### src/rtl/serial_vector_builder_pkg.sv
// Shared constants for the serial-to-vector builder: FSM state encoding and default word width.
package serial_vector_builder_pkg;

  localparam logic ST_COLLECT    = 1'b0;
  localparam logic ST_HOLD       = 1'b1;
  localparam int   DEFAULT_WIDTH = 4;

  typedef enum logic {
    COLLECT = ST_COLLECT,
    HOLD    = ST_HOLD
  } state_t;

endpackage

### src/rtl/serial_vector_builder_vec_reduce_flags.sv
// Pure combinational AND/OR/XOR reductions over a WIDTH-bit vector.
module vec_reduce_flags #(
  parameter int WIDTH = serial_vector_builder_pkg::DEFAULT_WIDTH
) (
  input  logic [WIDTH-1:0] vec,
  output logic             vec_and,
  output logic             vec_or,
  output logic             vec_xor
);

  assign vec_and = &vec;
  assign vec_or  = |vec;
  assign vec_xor = ^vec;

endmodule

### src/rtl/serial_vector_builder.sv
// Assembles an LSB-first serial bit stream into WIDTH-bit words with registered reduction flags.
module serial_vector_builder
  import serial_vector_builder_pkg::*;
#(
  parameter int WIDTH = DEFAULT_WIDTH
) (
  input  logic             clk,
  input  logic             rst_n,
  input  logic             clr,
  input  logic             in_valid,
  input  logic             in_bit,
  output logic             in_ready,
  output logic             out_valid,
  input  logic             out_ready,
  output logic [WIDTH-1:0] out_vec,
  output logic             out_and,
  output logic             out_or,
  output logic             out_xor,
  output logic             overrun
);

  localparam int CNT_W = $clog2(WIDTH + 1);

  state_t             state, state_n;
  logic [CNT_W-1:0]   idx, idx_n;
  logic [WIDTH-1:0]   shreg, shreg_n;
  logic [WIDTH-1:0]   next_word;
  logic [WIDTH-1:0]   vec_n;
  logic               and_n, or_n, xor_n, overrun_n;
  logic               word_and, word_or, word_xor;
  logic               last_bit;

  assign in_ready  = (state == COLLECT);
  assign out_valid = (state == HOLD);
  assign last_bit  = (idx == CNT_W'(WIDTH - 1));

  // Partial word with the incoming bit merged at position idx.
  always_comb begin
    next_word = shreg;
    for (int i = 0; i < WIDTH; i++) begin
      if (idx == CNT_W'(i)) begin
        next_word[i] = in_bit;
      end else begin
        next_word[i] = shreg[i];
      end
    end
  end

  vec_reduce_flags #(.WIDTH(WIDTH)) u_flags (
    .vec     (next_word),
    .vec_and (word_and),
    .vec_or  (word_or),
    .vec_xor (word_xor)
  );

  // Next-state, index, shift register and output-register loads; clr beats a completing bit.
  always_comb begin
    state_n   = state;
    idx_n     = idx;
    shreg_n   = shreg;
    vec_n     = out_vec;
    and_n     = out_and;
    or_n      = out_or;
    xor_n     = out_xor;
    overrun_n = overrun | (in_valid & ~in_ready);
    case (state)
      COLLECT: begin
        if (clr) begin
          idx_n   = '0;
          shreg_n = '0;
        end else if (in_valid) begin
          if (last_bit) begin
            vec_n   = next_word;
            and_n   = word_and;
            or_n    = word_or;
            xor_n   = word_xor;
            idx_n   = '0;
            shreg_n = '0;
            state_n = HOLD;
          end else begin
            shreg_n = next_word;
            idx_n   = idx + CNT_W'(1);
          end
        end else begin
          idx_n   = idx;
          shreg_n = shreg;
        end
      end
      HOLD: begin
        if (out_ready) begin
          state_n = COLLECT;
        end else begin
          state_n = HOLD;
        end
      end
      default: begin
        state_n = COLLECT;
      end
    endcase
  end

  // State and output registers.
  always_ff @(posedge clk or negedge rst_n) begin
    if (!rst_n) begin
      state   <= COLLECT;
      idx     <= '0;
      shreg   <= '0;
      out_vec <= '0;
      out_and <= 1'b0;
      out_or  <= 1'b0;
      out_xor <= 1'b0;
      overrun <= 1'b0;
    end else begin
      state   <= state_n;
      idx     <= idx_n;
      shreg   <= shreg_n;
      out_vec <= vec_n;
      out_and <= and_n;
      out_or  <= or_n;
      out_xor <= xor_n;
      overrun <= overrun_n;
    end
  end

endmodule

### config.mk
export PLATFORM = asap7
export DESIGN_NAME = serial_vector_builder
export DESIGN_NICKNAME = d
export VERILOG_FILES = /design/src/rtl/serial_vector_builder_pkg.sv /design/src/rtl/serial_vector_builder_vec_reduce_flags.sv /design/src/rtl/serial_vector_builder.sv
export SDC_FILE = /design/constraint.sdc
export NUM_CORES = 1
export LEC_CHECK = 0
export BUFFER_PORTS_ARGS = -buffer_cell BUFx3_ASAP7_75t_R
export CAP_MARGIN = 20
export CORE_UTILIZATION = 59
export CORNER = TC
export CTS_CLUSTER_SIZE = 25
export DETAILED_ROUTE_END_ITERATION = 10
export PLACE_DENSITY = 0.86
export SLEW_MARGIN = 30
export SYNTH_ARGS = -nofsm -noshare
export SYNTH_HDL_FRONTEND = slang
export SYNTH_HIERARCHICAL = 1
export SYNTH_MINIMUM_KEEP_SIZE = 0
export SYNTH_SLANG_ARGS = --single-unit
### constraint.sdc
# times in ps, capacitances in fF
create_clock -name clk -period 510 [get_ports clk]
set_input_delay 127.5 -clock clk [delete_from_list [all_inputs] [get_ports clk]]
set_output_delay 127.5 -clock clk [all_outputs]
set_load 0.5 [all_outputs]
# Yosys cells after proc, flatten, opt, wreduce, memory -nomap -nowiden
# Index checks and enable logic that the tools add are counted.
[word_totals]
ram_bits = 0
mem_count = 0
romBits = 0
register_bits = 16
latch_bits = 0
[op_classes]
muxes = 15
n_mul = 0
n_div = 0
n_addsub = 1
n_shift = 0
order_cmp = 0
eq_ne = 3
bitwise_logic = 4
n_reduce_logical = 7
[ops]
columns = ["operator", "n"]
rows = [
  ["4-bit two-way mux", 3],
  ["3-bit two-way mux", 3],
  ["1-bit two-way mux", 8],
  ["4-bit AND reduction", 2],
  ["3-bit by 2-bit == test with 1-bit output, second input constant", 2],
  ["4-bit OR reduction", 1],
  ["4-bit parity", 1],
  ["3-bit by 1-bit adder with 3-bit output, second input constant", 1],
  ["3-bit by 1-bit == test with 1-bit output, second input constant", 1],
  ["3-bit zero test", 1],
  ["1-bit NOT", 2],
  ["1-bit one-hot mux with 2 select lines", 1],
  ["2-bit AND reduction", 1],
  ["2-bit nonzero test", 1],
  ["1-bit bitwise AND", 1],
  ["1-bit OR", 1],
]

# Depth between registers and ports, before layout
# Gate-level depths: netlist of the first run.
[logic_depth]
word_depth = 5
ltp_mapped = 7
mapped_depth_nobuf = 7

# Modules after synthesis
# The synthesis of the first run kept the hierarchy.
[by_module_without_submodules]
columns = ["mod", "area_per_inst_um2", "seq_area_each_um2", "cells_per_inst", "n_inst"]
rows = [
  ["serial_vector_builder", 11.606, 6.065, 83, 1],
  ["vec_reduce_flags", 0.729, 0.000, 5, 1],
]

# Least setup slack after synthesis of the first run
# Ideal clock, no wire load.
[synth_timing]
path_kind = "in2reg"
startpoint = "in in_bit"
endpoint = "reg out_xor"
setup_time_ps = 18.8
path_slack_ps = 232.1
arrival_time_ps = 259.2
t_required_ps = 491.2
n_path_buf = 0
path_stages = 5
cell_sequence = "AND4x1 -> AO21x1 -> XOR2x1 -> XNOR2x1 -> OA21x2"
[synth_between]
elab_chain_len = 2
elab_cells_between_ends = 5
[synth_rtl]
columns = ["item", "line_no", "rtl"]
rows = [
  ["start, declared", "serial_vector_builder.sv:11", "input logic in_bit,"],
  ["1-bit two-way mux", "serial_vector_builder.sv:41", "if (idx == CNT_W'(i)) begin"],
  ["net next_word[2]", "serial_vector_builder.sv:27", "logic [WIDTH-1:0] next_word;"],
  ["4-bit parity", "serial_vector_builder_vec_reduce_flags.sv:13", "assign vec_xor = ^vec;"],
  ["net word_xor", "serial_vector_builder.sv:30", "logic word_and, word_or, word_xor;"],
  ["end signal, assigned", "serial_vector_builder.sv:120", "out_xor <= xor_n;"],
  ["end, declared", "serial_vector_builder.sv:18", "output logic out_xor,"],
]
# The timed path passes the listed nets, and every way through them passes these cells.
# A chain may end at the register's enable or synchronous reset.

# Worst setup path after layout of the first run
[layout_timing]
startpoint = "reg state, in the netlist out_valid"
endpoint = "out out_valid"
[layout_rtl]
columns = ["item", "line_no", "rtl"]
rows = [
  ["start, declared", "serial_vector_builder.sv:24", "state_t state, state_n;"],
  ["start signal, assigned", "serial_vector_builder.sv:114", "state <= state_n;"],
  ["end, declared", "serial_vector_builder.sv:13", "output logic out_valid,"],
]
# No word-level cell between the ends.

==> impl_metrics.tcl, run 1 <==
set metrics [dict create \
    m4_length_um 17 \
    worstMarginPinSlew_ps 74.3 \
    h-tree-depth 1 \
    core_um2 19.6 \
    detail-route-antenna-nets 0 \
    m2Wirelength_um 74 \
    drtIter0Drc 12 \
    cts_buffer_depth 2 \
    crit_required_ps 383 \
    grt_pass1_vias 817 \
    r2r_end "out_xor$_DFFE_PN0P_" \
    async_reset_ff_share_pct 100 \
    cp_num_buf_inv 2 \
    min_period_ps 322 \
    hp-start "out_vec[3]$_DFFE_PN0P_" \
    critical_path_arrival_ps 195 \
    design_power_total_uw 96.6 \
    tns_ps 0 \
    synth-adder-area-share_pct 0 \
    nets 127 \
    ys_ff_latch 16 \
    relSlewSlack_pct 76.8 \
    final_cells 152 \
    synth-compound-area-share_pct 19.9 \
    whs_path_depth 1 \
    setup_viol 0 \
    grt_util_all_layers_pct 6.33 \
    holdWs_ps 56.5 \
    post-dp-hpwl_um 161 \
    clk_pin_slew_ps 29 \
    r2r_start "idx[0]$_DFFE_PN0P_" \
    end_kind "primary output" \
    cts_tree "done" \
    finalInstanceArea_um2 15.4 \
    critPathKind "register to primary output" \
    routabilityCongestion 0.489 \
    synth_comb_area_leader "compound AO/OA/AOI/OAI gates" \
    synth.avg_cell_area_um2 0.140 \
    ys_top_cells_by_area "DFFASRHQNx1 (49%), OA21x2 (8.3%), INVx1 (6.4%)" \
    multi_input_area_um2 5.21 \
    slowest_delay_ps 92 \
    cp_top_family "flip-flops" \
    place_ws_ps 205 \
    clock_sinks 16 \
    worst_hold_path.endpoint "out_vec[3]$_DFFE_PN0P_" \
    ios 16 \
    hp-class "register to register" \
    start_util_pct 62.9 \
    clock_latency_ps 44 \
    post_cts.repair.setup_buffers 0 \
    grt_first_pass_wirelength_um 347 \
    synth_area_um2 12.3 \
    drive_gt1_share_pct 27.5 \
    power_density_nw_per_um2 6270 \
    die_h_um 6.57 \
    wire_per_inst_um 1.38 \
    root_buffer "BUFx2" \
    m3_wirelength_um 103 \
    cp_slowest_cell "DFFASRHQNx1" \
    yosysSeqAreaShare_pct 49.2 \
    vias 857 \
    yosysMostFrequentCell "INVx1" \
    antennaDiodeCount 0 \
    finClkSkew_ps 3.42 \
    die_x_um 6.57 \
    fp.dieArea_um2 43.2 \
    reg2reg_setup_slack_ps 224 \
    p_leak_nw 11.1 \
    cts_hold_buf 0 \
    hold_violations 0 \
    syn_inst 88 \
    cts_resized 0 \
    fillers 111 \
    yosysWarnings 33 \
    critPathLaunchType "register" \
    synth_top_area_share_pct 49.2 \
    path_max_fanout 7 \
    fin_crit_sh_pct 63.2 \
    numCtsBuffers 3 \
    synth_common_cells "INVx1 (18), DFFASRHQNx1 (16), OA21x2 (10)" \
    area_growth_pct 24.8 \
    utilization_pct 78.6 \
    r2r_cells 7 \
    synth_flop_cell "DFFASRHQNx1" \
    post_dp_cell_area_um2 15.0 \
    place_inst 148 \
    grt_start_max_net_pins 17 \
    gr-total-overflow 0 \
    yosys.area_share.simple_pct 18.1 \
    wl_um 209 \
    synth_cell_types 22 \
    fin_ws_ps 188 \
    rows 16 \
    vias_per_cell 5.64 \
    synth_top_area_cell "DFFASRHQNx1" \
    vdd_ir_drop_max_mv 2.34 \
    drv_cap 0 \
    route.detailed.drc 0 \
    status "complete, no violations" \
    max_freq_mhz 3100 \
    synth-xor-area-share_pct 4.26 \
    seq_area_um2 6.07 \
    cp_cell_sequence "INVx1 > BUFx3" \
    portBuffers 15 \
    rsz0062_at_grt "false" \
    maxSlewViolCount 0 \
    drt_first_pass_iters 3 \
]
==> final cells by class <==
class | instances | share of cell area [%]
Inverter | 18 | 5.11
Sequential cell | 16 | 39.4
Tie cell | 16 | 4.55
Tap cell | 32 | 6.06
Timing Repair Buffer | 15 | 8.52
Clock buffer | 4 | 2.56
Multi-Input combinational cell | 51 | 33.8
==> flip-flops by register name, indices dropped and copies added, names as in the netlist <==
register and count:
idx 3, out_and 1, out_or 1, out_valid 1
out_vec 4, out_xor 1, overrun 1, shreg 4
==> power by group <==
part / total, mW / switching [mW] / leakage (nW) / internal, mW
Sequential: 0.0416 / 0.00441 / 2.75 / 0.0372
Combinational: 0.0303 / 0.0125 / 7.91 / 0.0178
Clock: 0.0247 / 0.0121 / 0.443 / 0.0126
Total: 0.0966 / 0.0290 / 11.1 / 0.0676
==> cells by family after synthesis <==
kind of cell,Yosys count
other,1
flip-flops,16
buffers and inverters,20
AO/OA/AOI/OAI,24
XOR/XNOR,3
AND/OR/NAND/NOR,24
==> cells in the final DEF, fill, tap and decap left out <==
cell type	n
AND5x1	1
BUFx8	1
DFFASRHQNx1	16
NOR2x1	1
AND3x1	3
OAI21x1	2
XOR2x1	1
OR4x2	1
OA21x2	10
BUFx2	3
OR4x1	3
TIEHIx1	16
OR2x2	2
AO32x1	3
BUFx3	15
AND4x1	2
AND2x2	1
AOI21x1	2
INVx1	18
AO21x1	7
NAND2x1	9
XNOR2x1	2
OR3x1	1
==> how the worst max path moves through the flow <==
| stage | depth (start not counted) | slack (ps) | from | to |
|---|---|---|---|---|
| finish | 2 | 188 | out_valid$_DFF_PN0_ | out_valid |
| global route | 2 | 180 | out_valid$_DFF_PN0_ | out_valid |
| CTS | 2 | 188 | out_valid$_DFF_PN0_ | out_valid |
| global placement | 6 | 210 | in_bit | out_xor$_DFFE_PN0P_ |
| floorplan | 5 | 232 | in_bit | out_xor$_DFFE_PN0P_ |
| detailed placement | 6 | 205 | in_bit | out_xor$_DFFE_PN0P_ |
==> layer usage <==
layer	up-vias	share of wire [%]	global-route usage (%)
M5	0	6.2	2.84
M2	469	35	13.5
M6	0	0	0
M1	335	-	-
M7	-	0	0
M4	13	8.1	2.18
M3	40	49	12.6
No activity file was read; power rests on OpenSTA's default activity.
==> run 2: changes to the inputs <==
CORE_UTILIZATION = 49   (was 59)
PLACE_DENSITY = 0.77   (was 0.86)
clock period = 285 ps   (was 510 ps; I/O delays follow)
==> run 2 against run 1 <==
Compared with the run above: clock-buffer cell count did not move; critical path depth increased by 5; global-route usage fell by 0.94 points; first-iteration DRC count up 58%; via count is 3.4% higher; die area increased by 14%; sequential cell count stayed put; cell count grew 3.9%; total power increased by 79%; critical endpoint is now out_xor$_DFFE_PN0P_; highest routed layer unchanged.
==> impl_metrics.tcl, run 2 (synthesized netlist as in run 1, its figures left out) <==
set metrics [dict create \
    status "complete, no violations" \
    h-tree-depth 1 \
    post-dp-hpwl_um 154 \
    start_util_pct 51.1 \
    grt_first_pass_wirelength_um 343 \
    utilization_pct 65.0 \
    fp.dieArea_um2 49.2 \
    grt_start_max_net_pins 17 \
    fin_crit_sh_pct 96.7 \
    portBuffers 15 \
    detail-route-antenna-nets 0 \
    power_density_nw_per_um2 11000 \
    critPathKind "register to register" \
    fillers 137 \
    drtIter0Drc 19 \
    finClkSkew_ps 3.47 \
    cts_hold_buf 0 \
    multi_input_area_um2 5.21 \
    critical_path_arrival_ps 307 \
    post_cts.repair.setup_buffers 0 \
    wl_um 204 \
    seq_area_um2 6.07 \
    pwr-share-seq_pct 42.9 \
    maxSlewViolCount 0 \
    reg2reg_setup_slack_ps 9 \
    area_growth_pct 27.2 \
    clkPwrFrac_pct 25.3 \
    drt_first_pass_iters 2 \
    ios 16 \
    hold_violations 0 \
    core_um2 24.1 \
    top_regs "out_vec: 4 flops, shreg: 4 flops, idx: 3 flops" \
    cts_buffer_depth 2 \
    vdd_ir_drop_max_mv 4.07 \
    r2r_cells 7 \
    hp-class "input pin to asynchronous set/reset pin" \
    drive_gt1_share_pct 28.7 \
    grt_util_all_layers_pct 5.39 \
    r2r_end "out_xor$_DFFE_PN0P_" \
    clk_pin_slew_ps 29 \
    root_buffer "BUFx2" \
    fin_ws_ps 9.48 \
    antennaDiodeCount 0 \
    intPower_uw 122 \
    p_comb_share_pct 31.8 \
    routabilityCongestion 0.491 \
    critPathLaunchType "register" \
    nets 129 \
    relSlewSlack_pct 78.7 \
    gr-total-overflow 0 \
    p_leak_nw 11.4 \
    place_ws_ps 13.1 \
    path_max_fanout 6 \
    route.detailed.drc 0 \
    power.switching_uw 51.1 \
    numCtsBuffers 3 \
    vias 886 \
    setup_viol 0 \
    rsz0062_at_grt "false" \
    min_period_ps 276 \
    grt_pass1_vias 819 \
    die_x_um 7.02 \
    wire_per_inst_um 1.29 \
    end_kind "register" \
    final_common_cell "INVx1" \
    switching_share_pct 29.6 \
    vias_per_cell 5.61 \
    max_freq_mhz 3630 \
    drv_cap 0 \
    die_h_um 7.02 \
    worstMarginPinSlew_ps 68.1 \
    final_cell_mix "INVx1 (18), BUFx3 (17), DFFASRHQNx1 (16), TIEHIx1 (16), OA21x2 (10)" \
    r2r_start "idx[1]$_DFFE_PN0P_" \
    cts_tree "done" \
    tns_ps 0 \
    crit_required_ps 316 \
    cts_resized 0 \
    clock_sinks 16 \
    clock_latency_ps 44 \
    rows 18 \
]
[run 2: cell types whose count changed in the layout (fill, tap and decap cells not counted), sizes merged]
cell,change
BUF,+2
[run 2: cell type report]
| class | count | area share (%) |
|---|---|---|
| multi-input combinational | 51 | 33.2 |
| tie | 16 | 4.46 |
| inverter | 18 | 5.02 |
| tap | 36 | 6.69 |
| sequential | 16 | 38.7 |
| timing repair buffer | 17 | 9.48 |
| clock buffer | 4 | 2.51 |
[run 2: critical path: stages, from the launching register on]
cell,delay (ps)
DFFASRHQNx1,79
OR2x2,36
OR2x2,32
NAND2x1,14
OA21x2,28
XOR2x1,25
XNOR2x1,25
OA21x2,22
[run 2: power groups by stage]
| stage | Sequential, mW | Clock, mW | Combinational [mW] |
|---|---|---|---|
| finish | 0.0740 | 0.0437 | 0.0549 |
| global route | 0.0749 | 0.0460 | 0.0578 |
| CTS | 0.0742 | 0.0440 | 0.0553 |
| detailed placement | 0.0760 | 0 | 0.0552 |
| global placement | 0.0755 | 0 | 0.0549 |
| floorplan | 0.0752 | 0 | 0.0353 |
[run 2: worst max path at each step]
| stage | startpoint | endpoint | slack, ps | cells after the start |
|---|---|---|---|---|
| 5_1_grt | idx[1]$_DFFE_PN0P_ | out_xor$_DFFE_PN0P_ | 4 | 7 |
| 3_5_place_dp | idx[1]$_DFFE_PN0P_ | out_xor$_DFFE_PN0P_ | 13 | 7 |
| 6_report | idx[1]$_DFFE_PN0P_ | out_xor$_DFFE_PN0P_ | 9 | 7 |
| 3_3_place_gp | idx[1]$_DFFE_PN0P_ | out_xor$_DFFE_PN0P_ | 19 | 7 |
| 4_1_cts | idx[1]$_DFFE_PN0P_ | out_xor$_DFFE_PN0P_ | 10 | 7 |
| 2_1_floorplan | idx[0]$_DFFE_PN0P_ | out_xor$_DFFE_PN0P_ | 20 | 7 |
[run 2: per-layer routing]
layer  wire length (um)  GRT usage, %  up-vias
M1                    -             -      337
M2                   72          10.5      496
M3                  106          11.0       43
M4                   17          2.44       10
M5                    8          2.50        0
M6                    0             0        0
M7                    0             0        -
[run 2: metrics by stage]
step                      std cells  hold WS, ps  total power, mW  area [um2]
after floorplan                 103         50.1            0.110        13.0
after global placement          154         58.3            0.130        15.3
after detailed placement        154         58.6            0.131        15.3
after CTS                       158         20.9            0.174        15.7
after global routing            158         19.3            0.179        15.7
final                           158         20.9            0.173        15.7
==> run 3: changes to the inputs <==
CORE_UTILIZATION = 51   (was 49)
PLACE_DENSITY = 0.78   (was 0.77)
SYNTH_HIERARCHICAL = default   (was 1)
SYNTH_MINIMUM_KEEP_SIZE = default   (was 0)
==> run 3 against run 2 <==
Compared with the run above: design area increased by 17%; combinational power increased by 12%; sequential power decreased by 9.2%; clock-buffer cell count unchanged; worst hold slack got worse by 0.23 ps; largest power group unchanged; clock power about the same; synthesized cell count increased by 15%; critical endpoint is now out_or$_DFFE_PN0P_; via count increased by 13%; register-to-register slack improved by 9 ps; die area increased by 11%; first-iteration DRC count decreased by 47%; sequential cell count unchanged.
==> impl_metrics.tcl, run 3 <==
set metrics [dict create \
    status "complete, no violations" \
    holdWs_ps 20.7 \
    synth_top_area_cell "DFFASRHQNx1" \
    async_reset_ff_share_pct 100 \
    vias_per_cell 5.75 \
    r2r_start "idx[2]$_DFFE_PN0P_" \
    numCtsBuffers 3 \
    power_density_nw_per_um2 9440 \
    clock_sinks 16 \
    drt_first_pass_iters 3 \
    vdd_ir_drop_max_mv 3.64 \
    portBuffers 15 \
    multi_input_area_um2 7.30 \
    rsz0062_at_grt "false" \
    design_power_total_uw 173 \
    ys_ff_latch 16 \
    h-tree-depth 1 \
    fin_ws_ps 18.6 \
    fin_crit_sh_pct 93.5 \
    synth.avg_cell_area_um2 0.147 \
    drv_cap 0 \
    synth_top_area_share_pct 40.9 \
    r2r_cells 5 \
    ys_top_cells_by_area "DFFASRHQNx1 (41%), OA21x2 (4.8%), AO211x2 (4.7%)" \
    setup_viol 0 \
    cts_buffer_depth 2 \
    core_um2 27.4 \
    syn_inst 101 \
    start_util_pct 54.1 \
    critical_path_arrival_ps 306 \
    die_h_um 7.39 \
    grt_first_pass_wirelength_um 429 \
    maxSlewViolCount 0 \
    post-dp-hpwl_um 200 \
    relSlewSlack_pct 80.2 \
    drive_gt1_share_pct 36.0 \
    root_buffer "BUFx2" \
    r2r_end "out_or$_DFFE_PN0P_" \
    tns_ps 0 \
    cts_tree "done" \
    synth_common_cells "DFFASRHQNx1 (16), INVx1 (15), OA21x2 (7)" \
    clk_pin_slew_ps 29 \
    min_period_ps 266 \
    die_x_um 7.39 \
    max_freq_mhz 3750 \
    drtIter0Drc 10 \
    grt_util_all_layers_pct 6.45 \
    p_leak_nw 13.7 \
    vias 1001 \
    route.detailed.drc 0 \
    place_ws_ps 24.5 \
    hp-class "input pin to asynchronous set/reset pin" \
    critPathKind "register to register" \
    antennaDiodeCount 0 \
    end_kind "register" \
    nets 143 \
    rows 19 \
    switching_share_pct 31.5 \
    cts_hold_buf 0 \
    routabilityCongestion 0.510 \
    synth_flop_cell "DFFASRHQNx1" \
    hold_violations 0 \
    p_comb_share_pct 35.6 \
    final_cell_mix "BUFx3 (20), DFFASRHQNx1 (16), TIEHIx1 (16)" \
    clkPwrFrac_pct 25.4 \
    synth_cell_types 28 \
    critPathLaunchType "register" \
    final_common_cell "BUFx3" \
    intPower_uw 118 \
    gr-total-overflow 0 \
    area_growth_pct 23.3 \
    seq_area_um2 6.07 \
    post_cts.repair.setup_buffers 0 \
    finClkSkew_ps 3.16 \
    pwr-share-seq_pct 38.9 \
    power.switching_uw 54.5 \
    worstMarginPinSlew_ps 63.4 \
    clock_latency_ps 44 \
    yosysSeqAreaShare_pct 40.9 \
    wl_um 248 \
    top_regs "out_vec: 4 flops, shreg: 4 flops, idx: 3 flops" \
    grt_start_max_net_pins 17 \
    crit_required_ps 325 \
    cts_resized 0 \
    detail-route-antenna-nets 0 \
    path_max_fanout 11 \
    wire_per_inst_um 1.43 \
    yosysMostFrequentCell "DFFASRHQNx1" \
    fillers 156 \
    grt_pass1_vias 1018 \
    synth_area_um2 14.8 \
    yosysWarnings 1 \
    fp.dieArea_um2 54.7 \
    reg2reg_setup_slack_ps 19 \
    ios 16 \
]
-- run 3: worst max-delay path by stage --
stage / from / to / cells after the start
2_1_floorplan: idx[2]$_DFFE_PN0P_ / out_and$_DFFE_PN0P_ / 6
3_3_place_gp: idx[2]$_DFFE_PN0P_ / out_or$_DFFE_PN0P_ / 5
3_5_place_dp: idx[2]$_DFFE_PN0P_ / out_and$_DFFE_PN0P_ / 5
4_1_cts: idx[2]$_DFFE_PN0P_ / out_or$_DFFE_PN0P_ / 5
5_1_grt: idx[2]$_DFFE_PN0P_ / out_or$_DFFE_PN0P_ / 5
6_report: idx[2]$_DFFE_PN0P_ / out_or$_DFFE_PN0P_ / 5
-- run 3: cell families after synthesis --
kind of cell,synth area share [%]
buf+inv,9.63
other cells,0.295
simple gates,17.7
flops,40.9
compound gates,31.5
-- run 3: per-stage QoR --
stage / utilization, % / std cells / cell area (um2)
3_5_place_dp: 65.3 / 170 / 17.9
2_1_floorplan: - / 116 / 15.5
5_1_grt: 66.7 / 174 / 18.3
4_1_cts: 66.7 / 174 / 18.3
6_report: 66.7 / 174 / 18.3
3_3_place_gp: 65.3 / 170 / 17.9
-- run 3: cell type report --
type,count,share of cell area [%]
multi-input cells,61,39.9
flip-flops and latches,16,33.1
repair buffers,21,10.4
well taps,38,6.06
inverters,18,4.54
tie cells,16,3.82
clock buffers,4,2.15
-- run 3: layer usage --
layer | vias up | part of all wire (%) | GRT usage [%] | routed length [um]
M6 | 0 | 0 | 0 | 0
M7 | - | 0 | 0 | 0
M1 | 402 | - | - | -
M3 | 56 | 50 | 13.2 | 124
M4 | 9 | 9.7 | 2.55 | 24
M5 | 0 | 3.2 | 3.02 | 8
M2 | 534 | 36 | 13.0 | 90
-- run 3: critical path, cell delays in order, from the launching register on --
cell         delay [ps]
DFFASRHQNx1          85
BUFx3                34
AND3x1               41
AND2x2               49
AND4x1               41
AOI21x1              10
-- run 3: power groups by stage --
stage	Clock, mW	Sequential, mW	Combinational [mW]
final	0.0440	0.0672	0.0616
after detailed placement	0	0.0691	0.0619
after global placement	0	0.0689	0.0613
after global routing	0.0460	0.0678	0.0652
after CTS	0.0443	0.0674	0.0622
after floorplan	0	0.0683	0.0408
